[src/rtl/alu_cmd_sequencer_if.sv]
// Command/response handshake bundle between the issue logic (master) and alu_cmd_sequencer (slave).
interface alu_cmd_sequencer_if #(
  parameter int TAG_W = 4
);
  logic             cmd_valid;
  logic             cmd_ready;
  logic [31:0]      cmd_a;
  logic [31:0]      cmd_b;
  logic [3:0]       cmd_opcode;
  logic [5:0]       cmd_shift;
  logic [TAG_W-1:0] cmd_tag;

  logic             rsp_valid;
  logic             rsp_ready;
  logic [63:0]      rsp_data;
  logic             rsp_carry;
  logic [TAG_W-1:0] rsp_tag;
  logic             rsp_err;

  modport master (
    output cmd_valid, cmd_a, cmd_b, cmd_opcode, cmd_shift, cmd_tag, rsp_ready,
    input  cmd_ready, rsp_valid, rsp_data, rsp_carry, rsp_tag, rsp_err
  );

  modport slave (
    input  cmd_valid, cmd_a, cmd_b, cmd_opcode, cmd_shift, cmd_tag, rsp_ready,
    output cmd_ready, rsp_valid, rsp_data, rsp_carry, rsp_tag, rsp_err
  );
endinterface

[src/rtl/alu_cmd_sequencer.sv]
// Single-outstanding ALU initiator: registers a command onto the ALU, waits a per-opcode settle time, returns the result.
// Optional: define ALU_SEQ_DIV0_CHECK_EN to reject DIV with a zero divisor like an illegal opcode.
//
// state  | meaning
// S_IDLE | ready for a command, alu_* hold the last issued operation
// S_WAIT | ALU inputs applied, settle counter running down to terminal count 1
// S_RESP | response presented, held until rsp_ready
module alu_cmd_sequencer #(
  parameter int WAIT_SIMPLE = 1,
  parameter int WAIT_MUL    = 2,
  parameter int WAIT_DIV    = 4,
  parameter int TAG_W       = 4
) (
  input  logic                 clk,
  input  logic                 rst_n,
  alu_cmd_sequencer_if.slave   bus,
  output logic [31:0]          alu_a,
  output logic [31:0]          alu_b,
  output logic [3:0]           alu_opcode,
  output logic [5:0]           alu_shift,
  input  logic [63:0]          alu_out,
  input  logic                 alu_carry,
  output logic                 busy,
  output logic [15:0]          ops_done
);

  typedef enum logic [1:0] {
    S_IDLE = 2'd0,
    S_WAIT = 2'd1,
    S_RESP = 2'd2
  } state_t;

  state_t           state;
  logic [3:0]       settle_cnt;
  logic [3:0]       settle_load;
  logic             reject;
  logic [TAG_W-1:0] tag_q;

  assign bus.rsp_tag = tag_q;

  always_comb begin
    settle_load = 4'(WAIT_SIMPLE);
    case (bus.cmd_opcode)
      4'd2:    settle_load = 4'(WAIT_MUL);
      4'd3:    settle_load = 4'(WAIT_DIV);
      default: settle_load = 4'(WAIT_SIMPLE);
    endcase
  end

`ifdef ALU_SEQ_DIV0_CHECK_EN
  assign reject = bus.cmd_opcode[3] ||
                  ((bus.cmd_opcode == 4'd3) && (bus.cmd_b == 32'd0));
`else
  assign reject = bus.cmd_opcode[3];
`endif

  always_ff @(posedge clk or negedge rst_n) begin
    if (!rst_n) begin
      state         <= S_IDLE;
      settle_cnt    <= 4'd0;
      bus.cmd_ready <= 1'b1;
      bus.rsp_valid <= 1'b0;
      bus.rsp_data  <= 64'd0;
      bus.rsp_carry <= 1'b0;
      bus.rsp_err   <= 1'b0;
      tag_q         <= '0;
      alu_a         <= 32'd0;
      alu_b         <= 32'd0;
      alu_opcode    <= 4'd0;
      alu_shift     <= 6'd0;
      busy          <= 1'b0;
      ops_done      <= 16'd0;
    end else begin
      case (state)
        S_IDLE: begin
          if (bus.cmd_valid) begin
            tag_q         <= bus.cmd_tag;
            bus.cmd_ready <= 1'b0;
            busy          <= 1'b1;
            if (reject) begin
              // Rejected commands never touch the ALU inputs.
              bus.rsp_err   <= 1'b1;
              bus.rsp_data  <= 64'd0;
              bus.rsp_carry <= 1'b0;
              bus.rsp_valid <= 1'b1;
              state         <= S_RESP;
            end else begin
              alu_a      <= bus.cmd_a;
              alu_b      <= bus.cmd_b;
              alu_opcode <= bus.cmd_opcode;
              alu_shift  <= bus.cmd_shift;
              settle_cnt <= settle_load;
              state      <= S_WAIT;
            end
          end
        end

        S_WAIT: begin
          if (settle_cnt == 4'd1) begin
            bus.rsp_data  <= alu_out;
            bus.rsp_carry <= alu_carry;
            bus.rsp_err   <= 1'b0;
            bus.rsp_valid <= 1'b1;
            state         <= S_RESP;
          end else begin
            settle_cnt <= settle_cnt - 4'd1;
          end
        end

        S_RESP: begin
          if (bus.rsp_ready) begin
            bus.rsp_valid <= 1'b0;
            bus.cmd_ready <= 1'b1;
            busy          <= 1'b0;
            ops_done      <= ops_done + 16'd1;
            state         <= S_IDLE;
          end
        end

        default: begin
          state         <= S_IDLE;
          bus.rsp_valid <= 1'b0;
          bus.cmd_ready <= 1'b1;
          busy          <= 1'b0;
        end
      endcase
    end
  end

endmodule

[src/flat_wrapper.sv]
// flat-port wrapper written by rule: the top's interface ports become plain ports
module alu_cmd_sequencer_flat 
#(
  parameter int WAIT_SIMPLE = 1,
  parameter int WAIT_MUL    = 2,
  parameter int WAIT_DIV    = 4,
  parameter int TAG_W       = 4
)
  (clk, rst_n, alu_a, alu_b, alu_opcode, alu_shift, alu_out, alu_carry, busy, ops_done, bus_cmd_valid, bus_cmd_a, bus_cmd_b, bus_cmd_opcode, bus_cmd_shift, bus_cmd_tag, bus_rsp_ready, bus_cmd_ready, bus_rsp_valid, bus_rsp_data, bus_rsp_carry, bus_rsp_tag, bus_rsp_err);
  alu_cmd_sequencer_if #(.TAG_W(TAG_W)) bus_i ();
  input  logic clk;
  input  logic rst_n;
  output logic [31:0] alu_a;
  output logic [31:0] alu_b;
  output logic [3:0] alu_opcode;
  output logic [5:0] alu_shift;
  input  logic [63:0] alu_out;
  input  logic alu_carry;
  output logic busy;
  output logic [15:0] ops_done;
  input wire logic [$bits(bus_i.cmd_valid)-1:0] bus_cmd_valid;
  input wire logic [$bits(bus_i.cmd_a)-1:0] bus_cmd_a;
  input wire logic [$bits(bus_i.cmd_b)-1:0] bus_cmd_b;
  input wire logic [$bits(bus_i.cmd_opcode)-1:0] bus_cmd_opcode;
  input wire logic [$bits(bus_i.cmd_shift)-1:0] bus_cmd_shift;
  input wire logic [$bits(bus_i.cmd_tag)-1:0] bus_cmd_tag;
  input wire logic [$bits(bus_i.rsp_ready)-1:0] bus_rsp_ready;
  output wire logic [$bits(bus_i.cmd_ready)-1:0] bus_cmd_ready;
  output wire logic [$bits(bus_i.rsp_valid)-1:0] bus_rsp_valid;
  output wire logic [$bits(bus_i.rsp_data)-1:0] bus_rsp_data;
  output wire logic [$bits(bus_i.rsp_carry)-1:0] bus_rsp_carry;
  output wire logic [$bits(bus_i.rsp_tag)-1:0] bus_rsp_tag;
  output wire logic [$bits(bus_i.rsp_err)-1:0] bus_rsp_err;
  assign bus_i.cmd_valid = bus_cmd_valid;
  assign bus_i.cmd_a = bus_cmd_a;
  assign bus_i.cmd_b = bus_cmd_b;
  assign bus_i.cmd_opcode = bus_cmd_opcode;
  assign bus_i.cmd_shift = bus_cmd_shift;
  assign bus_i.cmd_tag = bus_cmd_tag;
  assign bus_i.rsp_ready = bus_rsp_ready;
  assign bus_cmd_ready = bus_i.cmd_ready;
  assign bus_rsp_valid = bus_i.rsp_valid;
  assign bus_rsp_data = bus_i.rsp_data;
  assign bus_rsp_carry = bus_i.rsp_carry;
  assign bus_rsp_tag = bus_i.rsp_tag;
  assign bus_rsp_err = bus_i.rsp_err;
  alu_cmd_sequencer #(.WAIT_SIMPLE(WAIT_SIMPLE), .WAIT_MUL(WAIT_MUL), .WAIT_DIV(WAIT_DIV), .TAG_W(TAG_W)) u_core (.clk(clk), .rst_n(rst_n), .bus(bus_i), .alu_a(alu_a), .alu_b(alu_b), .alu_opcode(alu_opcode), .alu_shift(alu_shift), .alu_out(alu_out), .alu_carry(alu_carry), .busy(busy), .ops_done(ops_done));
endmodule
[config.mk]
export PLATFORM = ihp-sg13g2
export DESIGN_NAME = alu_cmd_sequencer_flat
export DESIGN_NICKNAME = d
export VERILOG_FILES = /design/src/rtl/alu_cmd_sequencer_if.sv /design/src/rtl/alu_cmd_sequencer.sv /design/src/flat_wrapper.sv
export SDC_FILE = /design/constraint.sdc
export NUM_CORES = 1
export LEC_CHECK = 0
export BUFFER_PORTS_ARGS = -buffer_cell sg13g2_buf_2
export CORE_MARGIN = 20
export CORE_UTILIZATION = 30
export CTS_CLUSTER_DIAMETER = 40
export CTS_CLUSTER_SIZE = 6
export DETAILED_ROUTE_END_ITERATION = 12
export GPL_ROUTABILITY_DRIVEN = 0
export PLACE_DENSITY = 0.54
export SLEW_MARGIN = 20
export SYNTH_ARGS = -nofsm -noshare
export SYNTH_HDL_FRONTEND = slang
export SYNTH_SLANG_ARGS = --single-unit
[constraint.sdc]
create_clock -name clk -period 1.5 [get_ports clk]
set_input_delay 0.15 -clock clk [delete_from_list [all_inputs] [get_ports clk]]
set_output_delay 0.15 -clock clk [all_outputs]
set_load 0.03 [all_outputs]
==> summary.txt, run 1 <==
Layout
  • Ant diodes: 0
  • Final Net Count: 1259
  • Area occupied by multi-input gates: 0.003417 mm²
  • Share of layout cells above drive strength 1: 0.3390
  • Non-Filler Instances: between 1000 and 1500
  • Area Overhead vs Synth: 54.05%
  • Seq. cell area: 0.008230 mm²
  • Filler cells: around 2300

Route
  • Max Used Layer: Metal5
  • Initial drt markers: roughly 200
  • WL final: 33220 µm
  • DR DRC count: 0
  • Vias/cell: 5.209
  • Initial DRT Pass Iterations: 4
  • Metal3 routed WL: 16640 µm
  • Metal4 WL: 248 µm
  • WL per Instance: 29.71 µm
  • Metal2 WL: 16330 µm
  • Via Count: 5824
  • Remaining antenna violation count: 0

Clock network
  • CTS Buf Count: 49
  • Maximum clock path buffer count: 3
  • Htree depth: 5
  • Number of clock sinks: 168
  • CTS tree: done
  • Post_cts resized: 0
  • Reg clk slew, reported paths: roughly 30 ps
  • Insertion delay to the later sink of the worst-skew pair: approximately 370 ps
  • Post-CTS Setup Inserts: 0
  • Cts hold-fix bufs: approximately 140
  • CTS root buffer: buf_8

Global routing
  • Vias in the first global route: about 6600
  • Largest net degree at the start of global routing: 17
  • First-pass GRT wire length: ~48000 µm
  • Initial antenna violation count: 0
  • All-Layer GR Usage: 0.07161
  • Gr ovfl total: 0

Floorplanning
  • Ports: 310
  • TAP cells: 0
  • Starting density of the core: 0.3073
  • Core area: 0.04087 mm²
  • Die Span Y: 244.6 µm
  • Die area: 0.05984 mm²
  • Die W: 244.6 µm
  • Row cnt: 53

Synth
  • Synth Warn #: 1
  • Mapped cell area: 0.01256 mm²
  • Seq/Total Area, Yosys: 0.6552
  • Syn Area/Cell: about 22 µm²
  • FF+latch count, synth: ~170
  • Main synth FF type: dfrbpq_1
  • Count of different cell masters after synthesis: 33
  • Post-Syn Nets: about 700
  • Post-synthesis cell count: 567

Pwr
  • Max VDD drop: 10410 µV
  • Power share of the clock group: 0.233
  • Int Pwr: 14360 µW
  • Sw Ratio: 0.2843
  • Leakage: 1.523 µW
  • Pwr dens: 1037 mW/mm²
  • Net Sw Power: around 5700 µW
  • Sequential share of power: 0.472
  • Logic gate share of total power: 0.295

Placed design
  • # port buffers: 308
  • Post-DP HPWL: 25020 µm
  • Dpl cells: about 900
  • Pre-CTS setup slack: 199.2 ps

Timing
  • Actual slew at the worst max-slew pin: roughly 330 ps
  • Worst rel slew slack: 0.8686
  • Total negative setup slack: 0 ps
  • Final hold viol count: 0
  • Max Fclk: around 800 MHz
  • RSZ-0062 raised after global routing: false
  • Setup violations, final: 0
  • Max Clock Skew: 7.236 ps
  • Slew Limit Fails: 0
  • Final WS setup: ~240 ps
  • Crit path time final: ~1300 ps
  • Max-fanout violation count: 1
  • Period utilization: 0.8394

Critical path
  • Crit path kind: reg2reg
  • Critical Path Fanout Max: 8
  • Crit end category: register
  • CP peak stage delay: 230 ps
  • Critical Path RT: 1740 ps
  • Flop-to-flop setup slack: 240 ps
  • Worst Setup Start Kind: register
  • R2r endpoint: u_core.bus.rsp_data[34]
  • Worst r2r src: u_core.state[0]
  • WP data arrival: around 1500 ps
  • CP cell instances: nor2b_1 > and3_1 > buf_8 > buf_4 > buf_1 > nand2_1 > o21ai_1
  • Worst path slowest cell: dfrbpq_1
  • Reg2Reg Depth: 7

Status
  • Failing checks: fanout limit
  • Status: complete, but fails checks

Worst hold path
  • Hold EP: u_core.alu_opcode[0]
  • Worst hold path depth: 2
  • Worst hold start: bus_cmd_opcode[0]
  • Hold Crit Class: in2reg

Job
  • MaxCap Viol Count: 0
## stage by stage
stage                     utilization  hold slack (ps)  total power (µW)  area [µm²]
after CTS                      0.4735           0.6891             20180       19350
after global routing           0.4735           0.8432             20910       19350
final                          0.4735            8.674             20060       19350
after global placement         0.3793            266.8             15200       15500
after detailed placement       0.3793            273.3             15220       15500
after floorplan                     -            245.6             13010       12560
## layer usage
metal   up-vias  track usage
Metal1     3085            -
Metal2     2687       0.1588
Metal3       50       0.1299
Metal4        2            0
Metal5        -            0
## cell usage in the layout (no fill, tap or decap)
cell,n
and3_1,3
nand2b_2,1
tielo,1
or4_1,1
nor3_1,2
nand2_1,73
buf_1,60
a21oi_1,4
mux2_1,78
a21oi_2,1
buf_8,37
nor2b_1,1
buf_16,16
dlygate4sd3_1,141
and2_1,1
a21o_1,6
o21ai_1,72
nand2_2,1
nor4_2,1
nand4_1,7
buf_2,319
xor2_1,6
a22oi_1,4
nand3_1,6
and4_1,1
inv_1,83
nand2b_1,2
nor2_1,4
xnor2_1,11
dfrbpq_1,168
nor2b_2,2
nor4_1,2
or3_1,2
buf_4,1
## area by class of cell
cell class,instances,area share
Timing Repair Buffer,525,0.2967
Multi-Input combinational cell,292,0.1766
Clock buffer,49,0.07773
Sequential cell,168,0.4253
Inverter,75,0.02110
Clock inverter,8,0.002250
Tie cell,1,0.0003751
## critical path, delay by kind of cell, from the launching register on
| family | cells | cell delay, ps |
|---|---|---|
| AO/OA/AOI/OAI | 1 | 40 |
| buffers and inverters | 3 | 370 |
| flip-flops | 1 | 230 |
| AND/OR/NAND/NOR | 3 | 490 |
## synth_stat cells (2+ instances only)
cell type  instances  area, µm²
xnor2_1           11      159.7
nand2b_1           2      18.14
nor4_1             2      21.77
a21o_1             6      76.20
nand3_1            6      54.43
inv_1             75      408.2
nor3_1             2      18.14
a21oi_1            4      36.29
nand4_1            7      76.20
buf_8              9      212.3
nor2b_2            2      25.40
nand2_1           73      529.8
buf_1              5      36.29
buf_2              5      45.36
mux2_1            78       1415
buf_4             11      159.7
o21ai_1           72      653.2
xor2_1             6      87.09
or3_1              2      25.40
dfrbpq_1         168       8230
and3_1             3      38.10
nor2_1             4      29.03
a22oi_1            4      43.39
## power by group through the flow
stage	combinational, µW	clock, µW	sequential (µW)
4_1_cts	5950	4760	9470
3_5_place_dp	5740	0	9480
6_report	5910	4680	9470
5_1_grt	6310	4960	9640
2_1_floorplan	1940	0	11100
3_3_place_gp	5700	0	9500
## worst max path at each step
stage	depth (start not counted)	endpoint	slack (ps)	from
finish	7	u_core.bus.rsp_data[34]	240	u_core.state[0]
global route	7	u_core.bus.rsp_data[33]	100	u_core.state[0]
CTS	7	u_core.bus.rsp_data[34]	190	u_core.state[0]
detailed placement	7	u_core.bus.rsp_data[34]	200	u_core.state[0]
global placement	7	u_core.bus.rsp_data[38]	180	u_core.state[0]
floorplan	5	u_core.ops_done[15]	370	u_core.ops_done[2]
## cells by family after synthesis
logic type	synth area share
AND/OR/NAND/NOR	0.07410
other	0.0005778
multiplexers	0.1127
flip-flops	0.6552
XOR/XNOR	0.01964
AO/OA/AOI/OAI	0.06557
buffers and inverters	0.07222
## state kept, by name, indices dropped and copies added, names as in the netlist
signal	count
u_core.bus.rsp_err	1
u_core.bus.rsp_data	64
u_core.alu_b	32
u_core.busy	1
u_core.ops_done	16
u_core.alu_opcode	3
u_core.bus.rsp_valid	1
u_core.bus.rsp_carry	1
u_core.bus.cmd_ready	1
u_core.settle_cnt	4
u_core.bus.rsp_tag	4
u_core.alu_a	32
u_core.alu_shift	6
u_core.state	2
(Power assumes the default switching activity.)
==> run 2: changes to the inputs <==
Clock period 1.5 ns to 1.3 ns, I/O delays scaled along.
==> summary.txt, run 2 (synthesis results as in run 1) <==
Status
  • Status: complete, but fails checks
  • Failing checks: fanout limit

Global routing
  • Gr ovfl total: 0 (unchanged)
  • Vias in the first global route: 6601 (-0.26%)
  • Metal3 Resource Use GR: 0.1256 (-0.004338)
  • Routing usage on Metal4: 0.0002209 (+0.0002209)
  • Largest net degree at the start of global routing: 17 (unchanged)
  • First-pass GRT wire length: 47840 µm (-0.32%)
  • All-Layer GR Usage: 0.07131 (-0.0002927)
  • Grt Metal2 use: 0.1628 (+0.003977)
  • Initial antenna violation count: 0 (unchanged)
  • Busiest grt layer: Metal2

Critical path
  • Top cell by count, worst path: buf_1
  • CP cell instances: nor2b_2 > and3_2 > buf_8 > buf_1 > buf_1 > nand2_1 > o21ai_1
  • Crit path max-delay family: simple AND/OR/NAND/NOR gates
  • Source of the critical timing path: u_core.state[0]
  • Reg2Reg Depth: 7 (unchanged)
  • Crit path kind: reg2reg
  • R2r endpoint: u_core.bus.rsp_data[16]
  • CP peak stage delay: 240 ps (about the same)
  • Crit end category: register
  • Critical Path RT: 1530 ps (-210 ps)
  • Flop-to-flop setup slack: 80 ps (-160 ps)
  • Worst r2r src: u_core.state[0]
  • WP data arrival: 1440 ps (-50 ps)
  • WP depth: 7 (unchanged)
  • Worst Setup Start Kind: register
  • Worst path slowest cell: dfrbpq_1
  • Crit path buffers/inverters: 3 (unchanged)
  • Critical Path Fanout Max: 8 (unchanged)
  • Worst setup path end: u_core.bus.rsp_data[16]

Route
  • WL per Instance: 29.56 µm (-0.51%)
  • Vias/cell: 5.208 (about the same)
  • DR DRC count: 0 (unchanged)
  • Via Count: 5859 (+0.60%)
  • Initial DRT Pass Iterations: 4 (unchanged)
  • Initial drt markers: 210 (+4.5%)
  • WL final: 33260 µm (+0.11%)
  • Remaining antenna violation count: 0 (unchanged)

Layout
  • Share of layout cells above drive strength 1: 0.3582 (+0.01922)
  • Final Net Count: 1266 (+0.56%)
  • Area Overhead vs Synth: 55.89%
  • Most common cell after layout, fill and taps aside: buf_2
  • Top reg by flops: u_core.bus.rsp_data
  • Non-Filler Instances: 1125 (+0.63%)
  • Largest register FFs: 64 (unchanged)
  • Ant diodes: 0 (unchanged)
  • Largest registers: u_core.bus.rsp_data (64), u_core.alu_a (32), u_core.alu_b (32)
  • Most frequent cells in the layout: buf_2 (330), dfrbpq_1 (168), dlygate4sd3_1 (144), inv_1 (83), mux2_1 (78)
  • Design area: 0.01958 mm² (+1.2%)

Floorplanning
  • Die Span Y: 244.6 µm (unchanged)
  • Core area: 0.04087 mm² (unchanged)
  • Die area: 0.05984 mm² (unchanged)
  • Starting density of the core: 0.3073 (unchanged)
  • Die W: 244.6 µm (unchanged)
  • Row cnt: 53 (unchanged)
  • TAP cells: 0 (unchanged)
  • Ports: 310 (unchanged)

Clock network
  • Maximum clock path buffer count: 3 (unchanged)
  • CTS Buf Count: 49 (unchanged)
  • CTS root buffer: buf_8
  • CTS tree: done
  • Number of clock sinks: 168 (unchanged)
  • Insertion delay to the later sink of the worst-skew pair: 370 ps (about the same)
  • Reg clk slew, reported paths: 30 ps (about the same)
  • Htree depth: 5 (unchanged)

Placed design
  • Post-DP HPWL: 24660 µm (-1.4%)
  • # port buffers: 308 (unchanged)
  • Dpl cells: 922 (+0.22%)
  • Pre-CTS setup slack: 14.77 ps (-184.4 ps)
  • Post-DP Area: 0.01565 mm² (+0.94%)

Pwr
  • Sequential share of power: 0.470 (-0.002)
  • Power share of the clock group: 0.231 (-0.002)
  • Logic gate share of total power: 0.299 (+0.004)
  • Net Sw Power: 6567 µW (+15%)
  • Pwr dens: 1188 mW/mm² (+15%)
  • Max VDD drop: 13660 µV (+31%)
  • Leakage: 1.515 µW (-0.50%)
  • Sw Ratio: 0.2824 (-0.001940)
  • Int Pwr: 16690 µW (+16%)

Timing
  • Total negative setup slack: 0 ps (unchanged)
  • Worst rel slew slack: 0.8687 (about the same)
  • Max Clock Skew: 6.052 ps (-1.183 ps)
  • Max-fanout violation count: 1 (unchanged)
  • Slew Limit Fails: 0 (unchanged)
  • Final WS setup: 84.27 ps (-156.6 ps)
  • Final hold viol count: 0 (unchanged)
  • Max Fclk: 822.6 MHz (+3.6%)
  • Fin Hold WS: 50.40 ps (+41.73 ps)
  • Actual slew at the worst max-slew pin: 329.2 ps (-0.3026 ps)
  • Crit path time final: 1216 ps (-43.44 ps)
  • RSZ-0062 raised after global routing: false
  • Period utilization: 0.9352 (+0.09573)
  • Setup violations, final: 0 (unchanged)

Job
  • MaxCap Viol Count: 0 (unchanged)

Worst hold path
  • Hold Crit Class: in2reg
## run 2: worst reg2reg max path: stages (launching register included)
cell and delay (ps):
dfrbpq_1 240, nor2b_2 160, and3_2 190, buf_8 100, buf_1 70, buf_1 150
nand2_1 100, o21ai_1 60
## run 2: worst min path at each step
| stage | from | end | slack (ps) | cells after the start |
|---|---|---|---|---|
| finish | bus_rsp_ready | u_core.bus.cmd_ready | 50 | 3 |
| global route | bus_rsp_ready | u_core.bus.cmd_ready | 30 | 3 |
| CTS | bus_rsp_ready | u_core.bus.cmd_ready | 20 | 3 |
| detailed placement | u_core.ops_done[15] | u_core.ops_done[15] | 270 | 1 |
| global placement | u_core.ops_done[15] | u_core.ops_done[15] | 270 | 1 |
| floorplan | rst_n | u_core.alu_a[0] | 230 | 0 |
## run 2: metrics by stage
step	power, µW	utilization
6_report	23260	0.4791
5_1_grt	24280	0.4791
4_1_cts	23380	0.4782
3_5_place_dp	17660	0.3828
3_3_place_gp	17660	0.3825
2_1_floorplan	15010	-
## run 2: power groups by stage
stage / sequential, µW / combinational (µW) / clock (µW)
finish: 10900 / 6970 / 5360
global route: 11100 / 7440 / 5720
CTS: 10900 / 6970 / 5470
detailed placement: 10900 / 6720 / 0
global placement: 11000 / 6670 / 0
floorplan: 12800 / 2240 / 0
## run 2: layer usage
metal	wire length (µm)	share of wire
Metal4	406	0.012
Metal5	0	0
Metal3	16180	0.49
Metal2	16670	0.50
## run 2: timing repair
| item | CTS | global route |
|---|---|---|
| setup buffers | 0 | 2 |
| endpoints found under the setup margin | 0 | 51 |
| hold buffers | 144 | 0 |
| resized for setup | 0 | 3 |
| endpoints found under the hold margin | 147 | 0 |
## run 2: area by class of cell
class,count,area [µm²]
clock inverters,8,43.55
multi-input cells,292,3420
fillers,2276,21290
flip-flops and latches,168,8230
clock buffers,49,1504
inverters,75,408.2
tie cells,1,7.258
repair buffers,532,5968
==> run 3: changes to the inputs <==
Settings changed: CELL_PAD_IN_SITES_DETAIL_PLACEMENT set to 0, CELL_PAD_IN_SITES_GLOBAL_PLACEMENT set to 1, CORE_ASPECT_RATIO set to 1.2, PLACE_DENSITY 0.54 to 0.65.
Clock period 1.3 ns to 1.6 ns, I/O delays scaled along.
==> summary.txt, run 3 (synthesis results as in run 1) <==
Layout
  • Non-Filler Instances: 1111 (-1.2%)
  • Largest registers: u_core.bus.rsp_data (64), u_core.alu_a (32), u_core.alu_b (32)
  • Final Net Count: 1252 (-1.1%)
  • Share of layout cells above drive strength 1: 0.3402 (-0.01799)
  • Ant diodes: 0 (unchanged)
  • Design area: 0.01930 mm² (-1.4%)
  • Most frequent cells in the layout: buf_2 (318), dfrbpq_1 (168), dlygate4sd3_1 (141), inv_1 (83), mux2_1 (78)
  • Top reg by flops: u_core.bus.rsp_data
  • Filler cells: 2299 (+1.0%)
  • Area Overhead vs Synth: 53.63%
  • Largest register FFs: 64 (unchanged)
  • Most common cell after layout, fill and taps aside: buf_2

Timing
  • Max Clock Skew: 5.877 ps (-0.1751 ps)
  • Max Fclk: 751.0 MHz (-8.7%)
  • RSZ-0062 raised after global routing: false
  • Setup violations, final: 0 (unchanged)
  • Period utilization: 0.8323 (-0.1029)
  • Total negative setup slack: 0 ps (unchanged)
  • Fin Hold WS: 20.49 ps (-29.91 ps)
  • Max-fanout violation count: 1 (unchanged)
  • Crit path time final: 1332 ps (+115.9 ps)
  • Worst rel slew slack: 0.8631 (-0.005654)
  • Final hold viol count: 0 (unchanged)
  • Slew Limit Fails: 0 (unchanged)
  • Actual slew at the worst max-slew pin: 343.4 ps (+14.18 ps)

Pwr
  • Pwr dens: 970.6 mW/mm² (-18%)
  • Max VDD drop: 9262 µV (-32%)
  • Leakage: 1.521 µW (+0.33%)
  • Total power: 18730 µW (-19%)

Critical path
  • Top cell by count, worst path: buf_1
  • Critical Path RT: 1850 ps (+320 ps)
  • Crit path kind: reg2reg
  • Worst path slowest cell: dfrbpq_1
  • Worst Setup Start Kind: register
  • Crit path max-delay family: buffers and inverters
  • CP peak stage delay: 240 ps (about the same)
  • Crit end category: register
  • Crit path buffers/inverters: 2 (-1)
  • Critical Path Fanout Max: 8 (unchanged)
  • WP data arrival: 1580 ps (+140 ps)
  • CP cell instances: nor2b_2 > nand3_1 > a21oi_2 > buf_1 > buf_1 > o21ai_1

Global routing
  • Vias in the first global route: 6364 (-3.6%)
  • All-Layer GR Usage: 0.07109 (-0.0002229)
  • First-pass GRT wire length: 47610 µm (-0.47%)
  • Gr ovfl total: 0 (unchanged)
  • Initial antenna violation count: 0 (unchanged)
  • Largest net degree at the start of global routing: 17 (unchanged)

Clock network
  • Number of clock sinks: 168 (unchanged)
  • CTS Buf Count: 49 (unchanged)
  • Htree depth: 5 (unchanged)
  • Post-CTS Setup Inserts: 0 (unchanged)
  • CTS root buffer: buf_8
  • Maximum clock path buffer count: 3 (unchanged)
  • CTS tree: done
  • Reg clk slew, reported paths: 30 ps (about the same)
  • Insertion delay to the later sink of the worst-skew pair: 370 ps (about the same)

Worst hold path
  • Hold Crit Class: in2reg

Placed design
  • Post-DP Area: 0.01545 mm² (-1.3%)
  • Dpl cells: 913 (-0.98%)
  • Post-DP HPWL: 25090 µm (+1.7%)
  • # port buffers: 308 (unchanged)

Floorplanning
  • Core area: 0.04083 mm² (about the same)
  • Row cnt: 58 (+9.4%)
  • Die Span Y: 264.2 µm (+8.0%)
  • Ports: 310 (unchanged)
  • Starting density of the core: 0.3076 (about the same)
  • Die W: 226.8 µm (-7.3%)
  • TAP cells: 0 (unchanged)
  • Die area: 0.05991 mm² (+0.12%)

Route
  • Via Count: 5718 (-2.4%)
  • Initial DRT Pass Iterations: 4 (unchanged)
  • WL final: 32800 µm (-1.4%)
  • WL per Instance: 29.52 µm (-0.14%)
  • Remaining antenna violation count: 0 (unchanged)
  • DR DRC count: 0 (unchanged)
  • Initial drt markers: 172 (-18%)
  • Vias/cell: 5.147 (-1.2%)

Status
  • Status: complete, but fails checks
  • Failing checks: fanout limit

Job
  • MaxCap Viol Count: 0 (unchanged)
[run 3: cell types whose count changed in the layout (fill, tap and decap cells not counted), sizes merged]
cell         before  now
dlygate4sd3     144  141
buf             437  426
[run 3: layer usage]
layer | share of wire | global-route usage | vias to the layer above | wire length (µm)
Metal5 | 0 | 0 | - | 0
Metal4 | 0.0041 | 0 | 0 | 135
Metal3 | 0.49 | 0.1227 | 26 | 15950
Metal2 | 0.51 | 0.1660 | 2623 | 16720
Metal1 | - | - | 3069 | -
[run 3: path summary, 6_finish.rpt]
| path | cells past startpoint | endpoint | from | slack [ps] |
|---|---|---|---|---|
| min in group asynchronous | 2 | u_core.alu_b[12] | rst_n | 130 |
| max | 6 | u_core.bus.rsp_data[36] | u_core.settle_cnt[0] | 270 |
| min | 2 | u_core.alu_opcode[1] | bus_cmd_opcode[1] | 20 |
| min reg2reg | 1 | u_core.ops_done[15] | u_core.ops_done[15] | 280 |
| max in group asynchronous | 3 | u_core.alu_a[31] | rst_n | 1010 |
| max reg2reg | 6 | u_core.bus.rsp_data[36] | u_core.settle_cnt[0] | 270 |
[run 3: power breakdown]
part           internal [µW]  switching (µW)
clock                   2980            1410
sequential              8220             638
combinational           2240            3250
total                  13400            5290
[run 3: stage by stage]
stage	util	setup slack, ps
after CTS	0.4726	237.4
after global routing	0.4726	134.0
final	0.4726	268.4
after detailed placement	0.3783	241.4
after floorplan	-	470.6
after global placement	0.3783	240.5
[run 3: cell type report]
class                      count  area [µm²]  area share
multi-input combinational    292        3417      0.1770
inverter                      75       408.2     0.02115
timing repair buffer         518        5688      0.2948
clock buffer                  49        1504     0.07794
tie                            1       7.258   0.0003761
clock inverter                 8       43.55    0.002256
sequential                   168        8230      0.4265
[run 3: timing repair]
item / 4_1_cts / 5_1_grt
setup endpoints to repair: 0 / 0
hold endpoints to repair: 141 / 0
resized for setup: 0 / 0
hold buffers: 141 / 0
